`config.mk`:
```
export PLATFORM = ihp-sg13g2
export DESIGN_NAME = uart_receiver
export DESIGN_NICKNAME = d
export VERILOG_FILES = /design/src/rtl/uart_pkg.sv /design/src/rtl/shift_reg_serial_in_par_out.sv /design/src/rtl/uart_receiver.sv
export SDC_FILE = /design/constraint.sdc
export NUM_CORES = 1
export LEC_CHECK = 0
export ABC_AREA = 1
export BUFFER_PORTS_ARGS = -buffer_cell sg13g2_buf_2
export CAP_MARGIN = 10
export CORE_ASPECT_RATIO = 1.5
export CORE_MARGIN = 20
export CORE_UTILIZATION = 30
export CTS_CLUSTER_SIZE = 6
export DETAILED_ROUTE_END_ITERATION = 8
export SYNTH_ARGS = -nofsm -noshare
export SYNTH_HDL_FRONTEND = slang
export SYNTH_SLANG_ARGS = --single-unit
```
`constraint.sdc`:
```
create_clock -name clk -period 1.2 [get_ports clk]
set_input_delay 0 -clock clk [delete_from_list [all_inputs] [get_ports clk]]
set_output_delay 0 -clock clk [all_outputs]
set_load 0.005 [all_outputs]
```
`src/rtl/uart_pkg.sv`:
```
// uart_pkg
// Definitions shared by the UART receiver and transmitter so both ends of the
// link agree on bit timing and frame width.
//   UART_CLKS_PER_BIT : system clocks per serial bit
//   UART_DATA_BITS    : data bits per 8N1 frame
//   uart_rx_state_t   : receiver frame-tracking states
package uart_pkg;

  localparam int UART_CLKS_PER_BIT = 4;
  localparam int UART_DATA_BITS    = 8;

  typedef enum logic [2:0] {
    IDLE      = 3'd0,
    START     = 3'd1,
    DATA      = 3'd2,
    STOP      = 3'd3,
    WAIT_IDLE = 3'd4
  } uart_rx_state_t;

endpackage

```
`src/rtl/shift_reg_serial_in_par_out.sv`:
```
// shift_reg_serial_in_par_out
// Serial-in, parallel-out register. Each shift moves the contents one place
// toward bit 0 and inserts bit_in at the MSB, so after M shifts the first bit
// shifted in sits in bus_out[0] (LSB-first serial order).
// Ports:
//   clk     : system clock, rising edge
//   reset   : asynchronous active-high reset, clears the register
//   bit_in  : serial data to insert
//   shift   : shift enable, one bit per enabled clock
//   bus_out : parallel register contents
module shift_reg_serial_in_par_out #(
  parameter int M = 8
) (
  input  logic         clk,
  input  logic         reset,
  input  logic         bit_in,
  input  logic         shift,
  output logic [M-1:0] bus_out
);

  generate
    if (M == 1) begin : g_single
      always_ff @(posedge clk or posedge reset) begin
        if (reset) begin
          bus_out <= '0;
        end else if (shift) begin
          bus_out <= bit_in;
        end
      end
    end else begin : g_multi
      always_ff @(posedge clk or posedge reset) begin
        if (reset) begin
          bus_out <= '0;
        end else if (shift) begin
          bus_out <= {bit_in, bus_out[M-1:1]};
        end
      end
    end
  endgenerate

endmodule

```
`src/rtl/uart_receiver.sv`:
```
// uart_receiver
// Serial-to-parallel UART receiver for 8N1-style frames (start bit 0,
// DATA_BITS data bits LSB first, one stop bit 1) at CLKS_PER_BIT system clocks
// per bit. The line is double-flopped into the clock domain, each bit is
// sampled near its centre, and a completed byte is presented with a one-cycle
// valid strobe. A low stop bit raises a one-cycle frame_err and the receiver
// then waits for the line to return high before hunting for a new start bit.
// Ports:
//   clk       : system clock, rising edge
//   reset     : asynchronous active-high reset
//   bit_in    : serial line, idles high, asynchronous to clk
//   byte_out  : last correctly framed byte, held until the next good frame
//   valid     : one-cycle pulse, byte_out is new in the same cycle
//   frame_err : one-cycle pulse when the stop bit is sampled low
//   busy      : high whenever the receiver is not idle
module uart_receiver
  import uart_pkg::*;
#(
  parameter int CLKS_PER_BIT = UART_CLKS_PER_BIT,
  parameter int DATA_BITS    = UART_DATA_BITS
) (
  input  logic                 clk,
  input  logic                 reset,
  input  logic                 bit_in,
  output logic [DATA_BITS-1:0] byte_out,
  output logic                 valid,
  output logic                 frame_err,
  output logic                 busy
);

  localparam int HALF  = CLKS_PER_BIT / 2;
  localparam int CNT_W = $clog2(CLKS_PER_BIT);
  localparam int IDX_W = (DATA_BITS > 1) ? $clog2(DATA_BITS) : 1;

  // cnt counts clocks since the last state entry, so the compare value is one
  // less than the number of edges to wait.
  localparam logic [CNT_W-1:0] HALF_M1  = CNT_W'(HALF - 1);
  localparam logic [CNT_W-1:0] FULL_M1  = CNT_W'(CLKS_PER_BIT - 1);
  localparam logic [IDX_W-1:0] LAST_IDX = IDX_W'(DATA_BITS - 1);

  uart_rx_state_t       state, state_d;
  logic [CNT_W-1:0]     cnt, cnt_d;
  logic [IDX_W-1:0]     idx, idx_d;
  logic                 sync1, sync2;
  logic                 shift;
  logic                 load;
  logic                 valid_d;
  logic                 frame_err_d;
  logic [DATA_BITS-1:0] shift_bus;

  // Synchronizer: both flops reset high so an idle line never looks like a
  // start bit straight out of reset.
  always_ff @(posedge clk or posedge reset) begin
    if (reset) begin
      sync1 <= 1'b1;
      sync2 <= 1'b1;
    end else begin
      sync1 <= bit_in;
      sync2 <= sync1;
    end
  end

  // State, counters and output strobes
  always_ff @(posedge clk or posedge reset) begin
    if (reset) begin
      state     <= IDLE;
      cnt       <= '0;
      idx       <= '0;
      valid     <= 1'b0;
      frame_err <= 1'b0;
    end else begin
      state     <= state_d;
      cnt       <= cnt_d;
      idx       <= idx_d;
      valid     <= valid_d;
      frame_err <= frame_err_d;
    end
  end

  // Next-state logic. Every timed state waits on cnt and restarts it at 0 when
  // it samples, which keeps each later sample one full bit after the previous.
  always_comb begin
    state_d     = state;
    cnt_d       = cnt;
    idx_d       = idx;
    shift       = 1'b0;
    load        = 1'b0;
    valid_d     = 1'b0;
    frame_err_d = 1'b0;

    case (state)
      IDLE: begin
        if (!sync2) begin
          state_d = START;
          cnt_d   = '0;
        end
      end

      START: begin
        if (cnt == HALF_M1) begin
          cnt_d = '0;
          // Mid-bit recheck rejects short low glitches on an idle line.
          if (!sync2) begin
            state_d = DATA;
            idx_d   = '0;
          end else begin
            state_d = IDLE;
          end
        end else begin
          cnt_d = cnt + CNT_W'(1);
        end
      end

      DATA: begin
        if (cnt == FULL_M1) begin
          cnt_d = '0;
          shift = 1'b1;
          if (idx == LAST_IDX) begin
            state_d = STOP;
          end else begin
            idx_d = idx + IDX_W'(1);
          end
        end else begin
          cnt_d = cnt + CNT_W'(1);
        end
      end

      STOP: begin
        if (cnt == FULL_M1) begin
          cnt_d = '0;
          if (sync2) begin
            load    = 1'b1;
            valid_d = 1'b1;
            state_d = IDLE;
          end else begin
            frame_err_d = 1'b1;
            state_d     = WAIT_IDLE;
          end
        end else begin
          cnt_d = cnt + CNT_W'(1);
        end
      end

      WAIT_IDLE: begin
        // A break or stuck-low line must not be decoded as a stream of frames.
        if (sync2) begin
          state_d = IDLE;
        end
      end

      default: begin
        state_d = IDLE;
        cnt_d   = '0;
        idx_d   = '0;
      end
    endcase
  end

  shift_reg_serial_in_par_out #(
    .M(DATA_BITS)
  ) u_shift (
    .clk    (clk),
    .reset  (reset),
    .bit_in (sync2),
    .shift  (shift),
    .bus_out(shift_bus)
  );

  // Output byte: updated only by a correctly framed byte.
  always_ff @(posedge clk or posedge reset) begin
    if (reset) begin
      byte_out <= '0;
    end else if (load) begin
      byte_out <= shift_bus;
    end
  end

  assign busy = (state != IDLE);

endmodule

```
# After elaboration in Yosys (flattened, before gate mapping)
# Index checks and enable logic that the tools add are counted.
# op_classes
muxes,26
n_bitwise,2
n_reduce_logical,7
eq_ne,15
n_addsub,2
# op_table
cell,n
2-to-1 mux 3 bit,11
inequality test 2 bit (second input constant),8
one-hot mux 3 bit (5 select lines),1
one-hot mux 3 bit (3 select lines),1
2-to-1 mux 1 bit,8
2-to-1 mux 2 bit,4
one-hot mux 2 bit (4 select lines),1
== test 3 x 2 -> 1 bit (second input constant),2
== test 3 bit (second input constant),2
AND reduction 6 bit,1
AND reduction 5 bit,1
adder 3 x 1 -> 3 bit (second input constant),1
== test 3 x 1 -> 1 bit (second input constant),1
logical NOT 3 bit,1
nonzero test 3 bit,1
OR reduction 3 bit,1
adder 2 x 1 -> 2 bit (second input constant),1
== test 2 x 1 -> 1 bit (second input constant),1
== test 2 bit (second input constant),1
NOT 1 bit,2
AND reduction 2 bit,1
OR reduction 2 bit,1
# word_totals
register_bits,28

# Depth between registers and ports, before layout
# Gate-level depths: netlist (run 1).
# depth
depth_word,4
depth_mapped,8
ltp_nobuf,8

# By module
# Synthesis (run 1) repeated with hierarchy kept, for this count alone.
# hier_totals
cells_unflattened,151
hier_area_um2,2487.5
# modules_own_cells
mod,seq_area_each_um2,cells_each,n_inst,area_each_um2
uart_receiver,979.8,116,1,1778.1
shift_reg_serial_in_par_out,391.9,35,1,709.4

# Worst setup path before layout (run 1)
# No wires, ideal clock.
# synth_timing
path_type,reg-to-reg
from,register state[2]
to,register byte_out[1]
path_slack_ns,0.330
stages_incl_launch_ff,8
t_arrival_ns,0.744
n_path_buf,2
cell_sequence,dfrbpq_1 > inv_4 > nand3_1 > inv_1 > nand3_1 > buf_4 > buf_16 > o21ai_1
# synth_between
elab_chain_cells,2
# synth_lines
item,line,rtl
from (decl),uart_receiver.sv:41,"uart_rx_state_t state, state_d;"
from (signal assigned),uart_receiver.sv:72,state <= state_d;
== test 3 x 2 -> 1 bit,uart_receiver.sv:91,case (state)
2-to-1 mux 1 bit,uart_receiver.sv:91,
to (signal assigned),uart_receiver.sv:174,byte_out <= shift_bus;
to (decl),uart_receiver.sv:25,"output logic [DATA_BITS-1:0] byte_out,"
# No other way between the ends.
# A chain may end at the register's enable or synchronous reset.

# Worst setup path after layout (run 1)
# layout_timing
from,register state[2]
to,register byte_out[0]
# Same word-level chain as after synthesis.

==> results.cfg, run 1 <==
[timing]
rsz0062_at_grt = no
final.setup.worst_slack_ns = 0.1410
slew-limit-headroom_pct = 91.00
fanout_violations = 0
fmax_ghz = 0.9443
period_share_pct = 88.25
finalMaxSlewViolations = 0
worstMarginPinSlew_ns = 0.2257
setup_viol = 0
hold_viol = 0
fin_crit_ns = 1.059
fin_worst_skew_ns = 0.005988
setup_tns_ns = 0

[grt]
grt_use_metal3_pct = 4.066
first_global_vias = 920
grt_util_all_layers_pct = 2.999
grt_use_metal2_pct = 8.519
antenna_found_initial = 0
grt_max_degree = 9
grt_util_metal4_pct = 0
busiest_layer = Metal2
grt_pass1_wl_microns = 5299
grt_overflow = 0

[floorplan]
start_util_pct = 31.69
dieArea_sq_um = 16480
ioPinCount = 14
taps = 0
core_sq_um = 7299
rows = 27
die_w_microns = 111.7
die_height_microns = 147.6

[synth]
synthTopCellsByArea = dfrbpq_1 (59%), nand2_1 (11%), o21ai_1 (8.2%)
yosysTopAreaCell = dfrbpq_1
syn-num-nets = 144
yosys_warnings = 1
synth-seq-cells = 28
ys_types = 19
post_synth.cell_area_avg_sq_um = 16.41
synth_area_sq_um = 2313
synth_top_area_share_pct = 59.29
yosysSeqAreaShare_pct = 59.29
syn_inst = 141

[placement]
dp_hpwl_microns = 2544
pre_cts_slack_ns = 0.1545
dpl.cell_count = 159
place_congestion = 0.4672
io_buffers = 13

[worst_setup_path]
cp-end-kind = flip-flop
required_ns = 1.26
crit_chain = inv_4, nand3_1, inv_1, nand3_1, buf_1, o21ai_1
cp_common_cell = nand3_1
arrival_ns = 1.12
slowest_delay_ns = 0.26
path_delay_family = buffers and inverters
path_buf_inv = 3
cpMaxStageDelayCell = dfrbpq_1
crit_type = reg -> reg
cp_max_fo = 8
startpoint_type = flip-flop

[power]
p_leak_nw = 308.7
seq_power_share_pct = 64.6
power_frac_comb_pct = 23.2
clockPowerShare_pct = 12.2
netSwitchingFraction_pct = 24.84
p_per_area_nw_per_um2 = 1122
vdd_drop_max_mv = 8.182
power.internal_mw = 2.120
switchingPower_mw = 0.7005

[routing]
first_iter_violations = 59
routed_via_density = 5.655
vias = 933
dr.pass1.iters = 4
ant_nets = 0
drc = 0
drt-total-wl_microns = 3282
routedWlPerCell_microns = 19.89

[cells_and_area]
syn2layout_area_growth_pct = 8.627
finish.net_count = 170
final_common_cell = nand2_1
fin_cells = 165
drive_gt1_share_pct = 13.94
nFillCells = 477
diodes = 0
final_cell_mix = nand2_1 (34), dfrbpq_1 (28), o21ai_1 (21)

[clock_network]
cts_htree_levels = 2
path_clk_slew_ns = 0.05
cts.sink_count = 28
clk_latency_ns = 0.20
clk_path_buf_depth = 2
cts_buffers = 5
root_buffer = buf_4
cts_tree = done

[hold_path]
hold_class = in -> async

[job]
cap_violations = 0

[status]
status = complete, no violations
path summary, 6_finish.rpt:
kind	startpoint	end	slack, ns	depth (start not counted)
worst max-delay path	state[2]	byte_out[0]	0.14	6
worst min-delay path	reset	state[0]	0.12	2
worst max register to register	state[2]	byte_out[0]	0.14	6
worst min register to register	sync1	sync2	0.21	0
max in group asynchronous	reset	u_shift.bus_out[3]	0.72	4
min in group clk	sync1	sync2	0.21	0
power by group through the flow:
stage	clock network (mW)	registers [mW]	logic (mW)
after detailed placement	0	1.85	0.656
after CTS	0.356	1.82	0.666
final	0.344	1.82	0.654
after global routing	0.386	1.85	0.748
after global placement	0	1.84	0.656
after floorplan	0	1.81	0.490
layout make-up:
type / count / area, sq um / share of cell area, %
Sequential cell: 28 / 1372 / 54.59
Multi-Input combinational cell: 89 / 753.0 / 29.96
Timing Repair Buffer: 22 / 196.0 / 7.798
Inverter: 21 / 119.8 / 4.765
Clock buffer: 5 / 72.58 / 2.888
worst register-to-register path, stage delays in order (launching register included):
cell and delay (ns):
dfrbpq_1 0.26, inv_4 0.05, nand3_1 0.13, inv_1 0.07, nand3_1 0.14, buf_1 0.17, o21ai_1 0.11
layer usage:
layer / wire length [microns] / up-vias
Metal3: 1234 / 8
Metal5: 0 / -
Metal1: - / 520
Metal4: 31 / 0
Metal2: 2016 / 405
registers in the layout, summed over array words and instances (netlist names):
register / flops
idx: 3
frame_err: 1
state: 3
cnt: 2
valid: 1
sync1: 1
sync2: 1
u_shift.bus_out: 8
byte_out: 8
Yosys cell counts, drive strengths merged:
| cell | n |
|---|---|
| a21oi | 4 |
| buf | 3 |
| dfrbpq | 28 |
| inv | 21 |
| nand2 | 35 |
| nand2b | 1 |
| nand3 | 6 |
| nand4 | 2 |
| nor2 | 9 |
| nor2b | 5 |
| nor3 | 4 |
| o21ai | 21 |
| xnor2 | 1 |
| xor2 | 1 |
through the flow:
stage / power (mW) / hold WS (ns) / area [sq um] / util [%]
5_1_grt: 2.985 / 0.1364 / 2513 / 34.43
3_5_place_dp: 2.501 / 0.1088 / 2424 / 33.21
4_1_cts: 2.845 / 0.1238 / 2513 / 34.43
6_report: 2.821 / 0.1222 / 2513 / 34.43
3_3_place_gp: 2.496 / 0.1105 / 2424 / 33.21
2_1_floorplan: 2.303 / 0.05084 / 2313 / -
kinds of logic after synthesis:
logic type      count (synthesis)  synth area share [%]
xor+xnor                        2                 1.255
buf+inv                        24                 8.157
simple gates                   62                 21.49
flops                          28                 59.29
compound gates                 25                 9.804
repair_timing:
item,4_1_cts,5_1_grt
setup buffers,0,0
gates resized for setup,0,0
hold buffers,1,0
endpoints found under the hold margin,1,0
Note: power is estimated with default switching activity, not from simulation.
==> run 2: changes to the inputs <==
--- a/config.mk
+++ b/config.mk
@@ -10,7 +10,7 @@
 export CAP_MARGIN = 10
 export CORE_ASPECT_RATIO = 1.5
 export CORE_MARGIN = 20
-export CORE_UTILIZATION = 30
+export CORE_UTILIZATION = 31
 export CTS_CLUSTER_SIZE = 6
 export DETAILED_ROUTE_END_ITERATION = 8
 export SYNTH_ARGS = -nofsm -noshare
==> run 2 against run 1 <==
Against the previous run:
- maximum frequency about the same
- sequential cell count unchanged
- clock-buffer cell count did not move
- worst setup slack about the same
- utilization grew 0.88 points
- sequential power about the same
- register-to-register slack about the same
- die area down 2.2%
==> results.cfg, run 2 (synthesis gave the netlist of run 1 again) <==
[status]
status = complete, no violations

[routing]
dr.pass1.iters = 4
vias = 898
first_iter_violations = 52
drt-total-wl_microns = 3173
drc = 0
ant_nets = 0
routedWlPerCell_microns = 19.11
routed_via_density = 5.410

[job]
cap_violations = 0

[floorplan]
die_height_microns = 145.8
dieArea_sq_um = 16120
start_util_pct = 32.34
rows = 27
ioPinCount = 14
taps = 0
core_sq_um = 7152
die_w_microns = 110.5

[timing]
finalMaxSlewViolations = 0
fmax_ghz = 0.9439
setup_tns_ns = 0
fin_crit_ns = 1.059
rsz0062_at_grt = no
period_share_pct = 88.29
setup_viol = 0
fanout_violations = 0
timing.hold.ws_ns = 0.1472
fin_worst_skew_ns = 0.006142
hold_viol = 0
slew-limit-headroom_pct = 89.47
worstMarginPinSlew_ns = 0.2642

[grt]
grt_max_degree = 9
grt_pass1_wl_microns = 5472
first_global_vias = 937
grt_overflow = 0
grt_util_all_layers_pct = 3.074
antenna_found_initial = 0

[cells_and_area]
syn2layout_area_growth_pct = 9.176
final_common_cell = nand2_1
nFillCells = 472
drive_gt1_share_pct = 13.86
reg.largest.list = byte_out (8), u_shift.bus_out (8)
finish.net_count = 171
diodes = 0
final_cell_mix = nand2_1 (34), dfrbpq_1 (28), o21ai_1 (21)

[worst_setup_path]
required_ns = 1.27
crit_chain = inv_4, nand3_1, inv_1, nand3_1, buf_2, o21ai_1
cp-end-kind = flip-flop
cpMaxStageDelayCell = dfrbpq_1
path_buf_inv = 3
cp_common_cell = nand3_1
arrival_ns = 1.13
crit_type = reg -> reg
path_delay_family = simple AND/OR/NAND/NOR gates
cp_max_fo = 7
r2r_setup_slack_ns = 0.14
slowest_delay_ns = 0.27
startpoint_type = flip-flop

[power]
clockPowerShare_pct = 12.0
p_leak_nw = 297.1
power.internal_mw = 2.128
netSwitchingFraction_pct = 24.36
p_per_area_nw_per_um2 = 1114
power_frac_comb_pct = 23.4
switchingPower_mw = 0.6852
total_power_mw = 2.813
seq_power_share_pct = 64.6
vdd_drop_max_mv = 9.921

[clock_network]
cts.sink_count = 28
cts_tree = done
cts_setup_buffers = 0
clk_path_buf_depth = 2
root_buffer = buf_4
cts_resized = 0
clk_latency_ns = 0.20
cts_buffers = 5
cts_htree_levels = 2
path_clk_slew_ns = 0.05
cts_hold_buf = 1

[placement]
dp_hpwl_microns = 2498
io_buffers = 13
place_congestion = 0.4699

[hold_path]
hold_class = in -> async
## run 2: power by group through the flow
stage | clock network (mW) | logic [mW] | registers, mW
after detailed placement | 0 | 0.671 | 1.84
after CTS | 0.349 | 0.674 | 1.82
after global placement | 0 | 0.664 | 1.84
after global routing | 0.378 | 0.775 | 1.85
final | 0.337 | 0.658 | 1.82
after floorplan | 0 | 0.490 | 1.81
## run 2: path summary, 6_finish.rpt
check                               to     start  depth (start not counted)
max in group asynchronous  byte_out[3]     reset                          3
min reg2reg                      sync2     sync1                          0
min                             cnt[0]     reset                          2
min in group clk                 sync2     sync1                          0
max reg2reg                byte_out[1]  state[2]                          6
max                        byte_out[1]  state[2]                          6
## run 2: metal layers
layer / GRT usage [%] / vias up / wire [microns]
Metal3: 4.531 / 0 / 1281
Metal4: 0 / 0 / 0
Metal5: 0 / - / 0
Metal1: - / 522 / -
Metal2: 8.225 / 376 / 1891
## run 2: area by class of cell
cell class	count	area, sq um	share of cell area [%]
clock buffer	5	72.58	2.874
timing repair buffer	23	208.7	8.262
multi-input combinational	89	753.0	29.81
sequential	28	1372	54.31
inverter	21	119.8	4.741
## run 2: metrics by stage
stage / cells / cell area (sq um) / util [%] / setup slack (ns)
detailed placement: 160 / 2437 / 34.07 / 0.1369
global route: 166 / 2526 / 35.31 / 0.01488
global placement: 160 / 2437 / 34.07 / 0.1757
finish: 166 / 2526 / 35.31 / 0.1405
CTS: 166 / 2526 / 35.31 / 0.1327
floorplan: 141 / 2313 / - / 0.3298
==> run 3: changes to the inputs <==
--- a/config.mk
+++ b/config.mk
@@ -8,11 +8,11 @@
 export ABC_AREA = 1
 export BUFFER_PORTS_ARGS = -buffer_cell sg13g2_buf_2
 export CAP_MARGIN = 10
-export CORE_ASPECT_RATIO = 1.5
 export CORE_MARGIN = 20
-export CORE_UTILIZATION = 31
+export CORE_UTILIZATION = 51
 export CTS_CLUSTER_SIZE = 6
 export DETAILED_ROUTE_END_ITERATION = 8
+export PLACE_DENSITY = 0.73
 export SYNTH_ARGS = -nofsm -noshare
 export SYNTH_HDL_FRONTEND = slang
 export SYNTH_SLANG_ARGS = --single-unit
==> run 3 against run 2 <==
Against the previous run:
- power decreased by 2.7%
- combinational power rose by 1%
- sequential power hardly changed
- maximum frequency rose by 1.8%
- worst setup slack gained 0.019 ns
- via count rose by 5.5%
- design area decreased by 1.4%
- critical path type unchanged
- critical endpoint is now byte_out[0]
==> results.cfg, run 3 (synthesis gave the netlist of run 1 again) <==
[clock_network]
path_clk_slew_ns = 0.07
clk_latency_ns = 0.20
cts.sink_count = 28
cts_buffers = 5
root_buffer = buf_2
clk_path_buf_depth = 2
cts_tree = done
cts_htree_levels = 2

[hold_path]
hold_class = in -> async

[floorplan]
rows = 17
die_height_microns = 107.4
core_sq_um = 4287
taps = 0
ioPinCount = 14
start_util_pct = 53.96
die_w_microns = 107.4
dieArea_sq_um = 11520

[grt]
first_global_vias = 967
antenna_found_initial = 0
grt_overflow = 0
grt_util_all_layers_pct = 4.440
grt_max_degree = 9
grt_pass1_wl_microns = 5529

[timing]
timing.hold.ws_ns = 0.1272
fanout_violations = 0
worstMarginPinSlew_ns = 0.2252
final.setup.worst_slack_ns = 0.1594
period_share_pct = 86.72
fin_worst_skew_ns = 0.005918
finalMaxSlewViolations = 0
hold_viol = 0
setup_viol = 0
setup_tns_ns = 0
rsz0062_at_grt = no
fmax_ghz = 0.9610
fin_crit_ns = 1.041
slew-limit-headroom_pct = 91.02

[cells_and_area]
final_common_cell = nand2_1
final_cell_mix = nand2_1 (34), dfrbpq_1 (28), o21ai_1 (21)
reg.largest.list = byte_out (8), u_shift.bus_out (8)
syn2layout_area_growth_pct = 7.686
drive_gt1_share_pct = 13.25
fin_area_sq_um = 2491
diodes = 0
finish.net_count = 171

[worst_setup_path]
cp_common_cell = nand3_1
required_ns = 1.27
arrival_ns = 1.11
slowest_delay_ns = 0.27
r2r_setup_slack_ns = 0.16
crit_start = state[2]
r2r-start = state[2]
crit_chain = inv_4, nand3_1, inv_1, nand3_1, buf_2, o21ai_1
startpoint_type = flip-flop
path_buf_inv = 3
cp-end-kind = flip-flop
crit_type = reg -> reg
path_depth = 6
path_delay_family = simple AND/OR/NAND/NOR gates
cp_max_fo = 8
ff2ff_path_depth = 6
cpMaxStageDelayCell = dfrbpq_1
r2r_end = byte_out[0]
crit_end = byte_out[0]

[power]
total_power_mw = 2.736
p_per_area_nw_per_um2 = 1098
p_leak_nw = 124.4
vdd_drop_max_mv = 5.469

[placement]
dp_hpwl_microns = 2536
io_buffers = 13
place_congestion = 0.4744
dpl_cell_area_sq_um = 2413
pre_cts_slack_ns = 0.1279

[routing]
wl_metal3_microns = 1412
routedWlPerCell_microns = 19.63
routed_via_density = 5.705
wl_metal4_microns = 43
vias = 947
ant_nets = 0
drc = 0
dr.pass1.iters = 4
first_iter_violations = 54
wl_metal2_microns = 1802
drt-total-wl_microns = 3258

[status]
status = complete, no violations

[job]
cap_violations = 0
==> run 3: cell types whose count changed in the layout (fill, tap and decap cells not counted) <==
cell | previous run | this run
buf_2 | 14 | 19
buf_1 | 7 | 8
buf_4 | 6 | 0
==> run 3: per-stage QoR <==
stage | utilization (%) | instances
after floorplan | - | 141
after global placement | 56.28 | 158
after detailed placement | 56.28 | 158
after CTS | 57.72 | 164
after global routing | 58.10 | 166
final | 58.10 | 166
==> run 3: worst min-delay path by stage <==
stage / end / from / slack [ns] / cells past startpoint
floorplan: sync1 / bit_in / 0.05 / 1
global placement: sync1 / bit_in / 0.11 / 2
detailed placement: sync1 / bit_in / 0.11 / 2
CTS: u_shift.bus_out[5] / reset / 0.13 / 2
global route: u_shift.bus_out[4] / reset / 0.12 / 2
finish: u_shift.bus_out[4] / reset / 0.13 / 2
==> run 3: final cells by class <==
class / instances / area [sq um]
fillers: 226 / 1796
multi-input cells: 89 / 753.0
flip-flops and latches: 28 / 1372
inverters: 21 / 119.8
repair buffers: 23 / 201.4
clock buffers: 5 / 45.36
==> run 3: timing repair <==
action                                 in CTS  in global routing
hold buffers                                1                  0
endpoints found under the hold margin       1                  0
setup endpoints to repair                   0                  2
resized for setup                           0                  1
setup buffers                               0                  2
==> run 3: per-layer routing <==
layer | track usage, % | vias to the layer above | part of all wire (%)
Metal1 | - | 520 | -
Metal2 | 11.44 | 415 | 55
Metal4 | 0 | 0 | 1.3
Metal5 | 0 | - | 0
Metal3 | 6.894 | 12 | 43
==> run 3: power by group <==
group | internal [mW] | switching (mW)
clock | 0.0840 | 0.169
sequential | 1.68 | 0.140
combinational | 0.281 | 0.386
total | 2.04 | 0.695
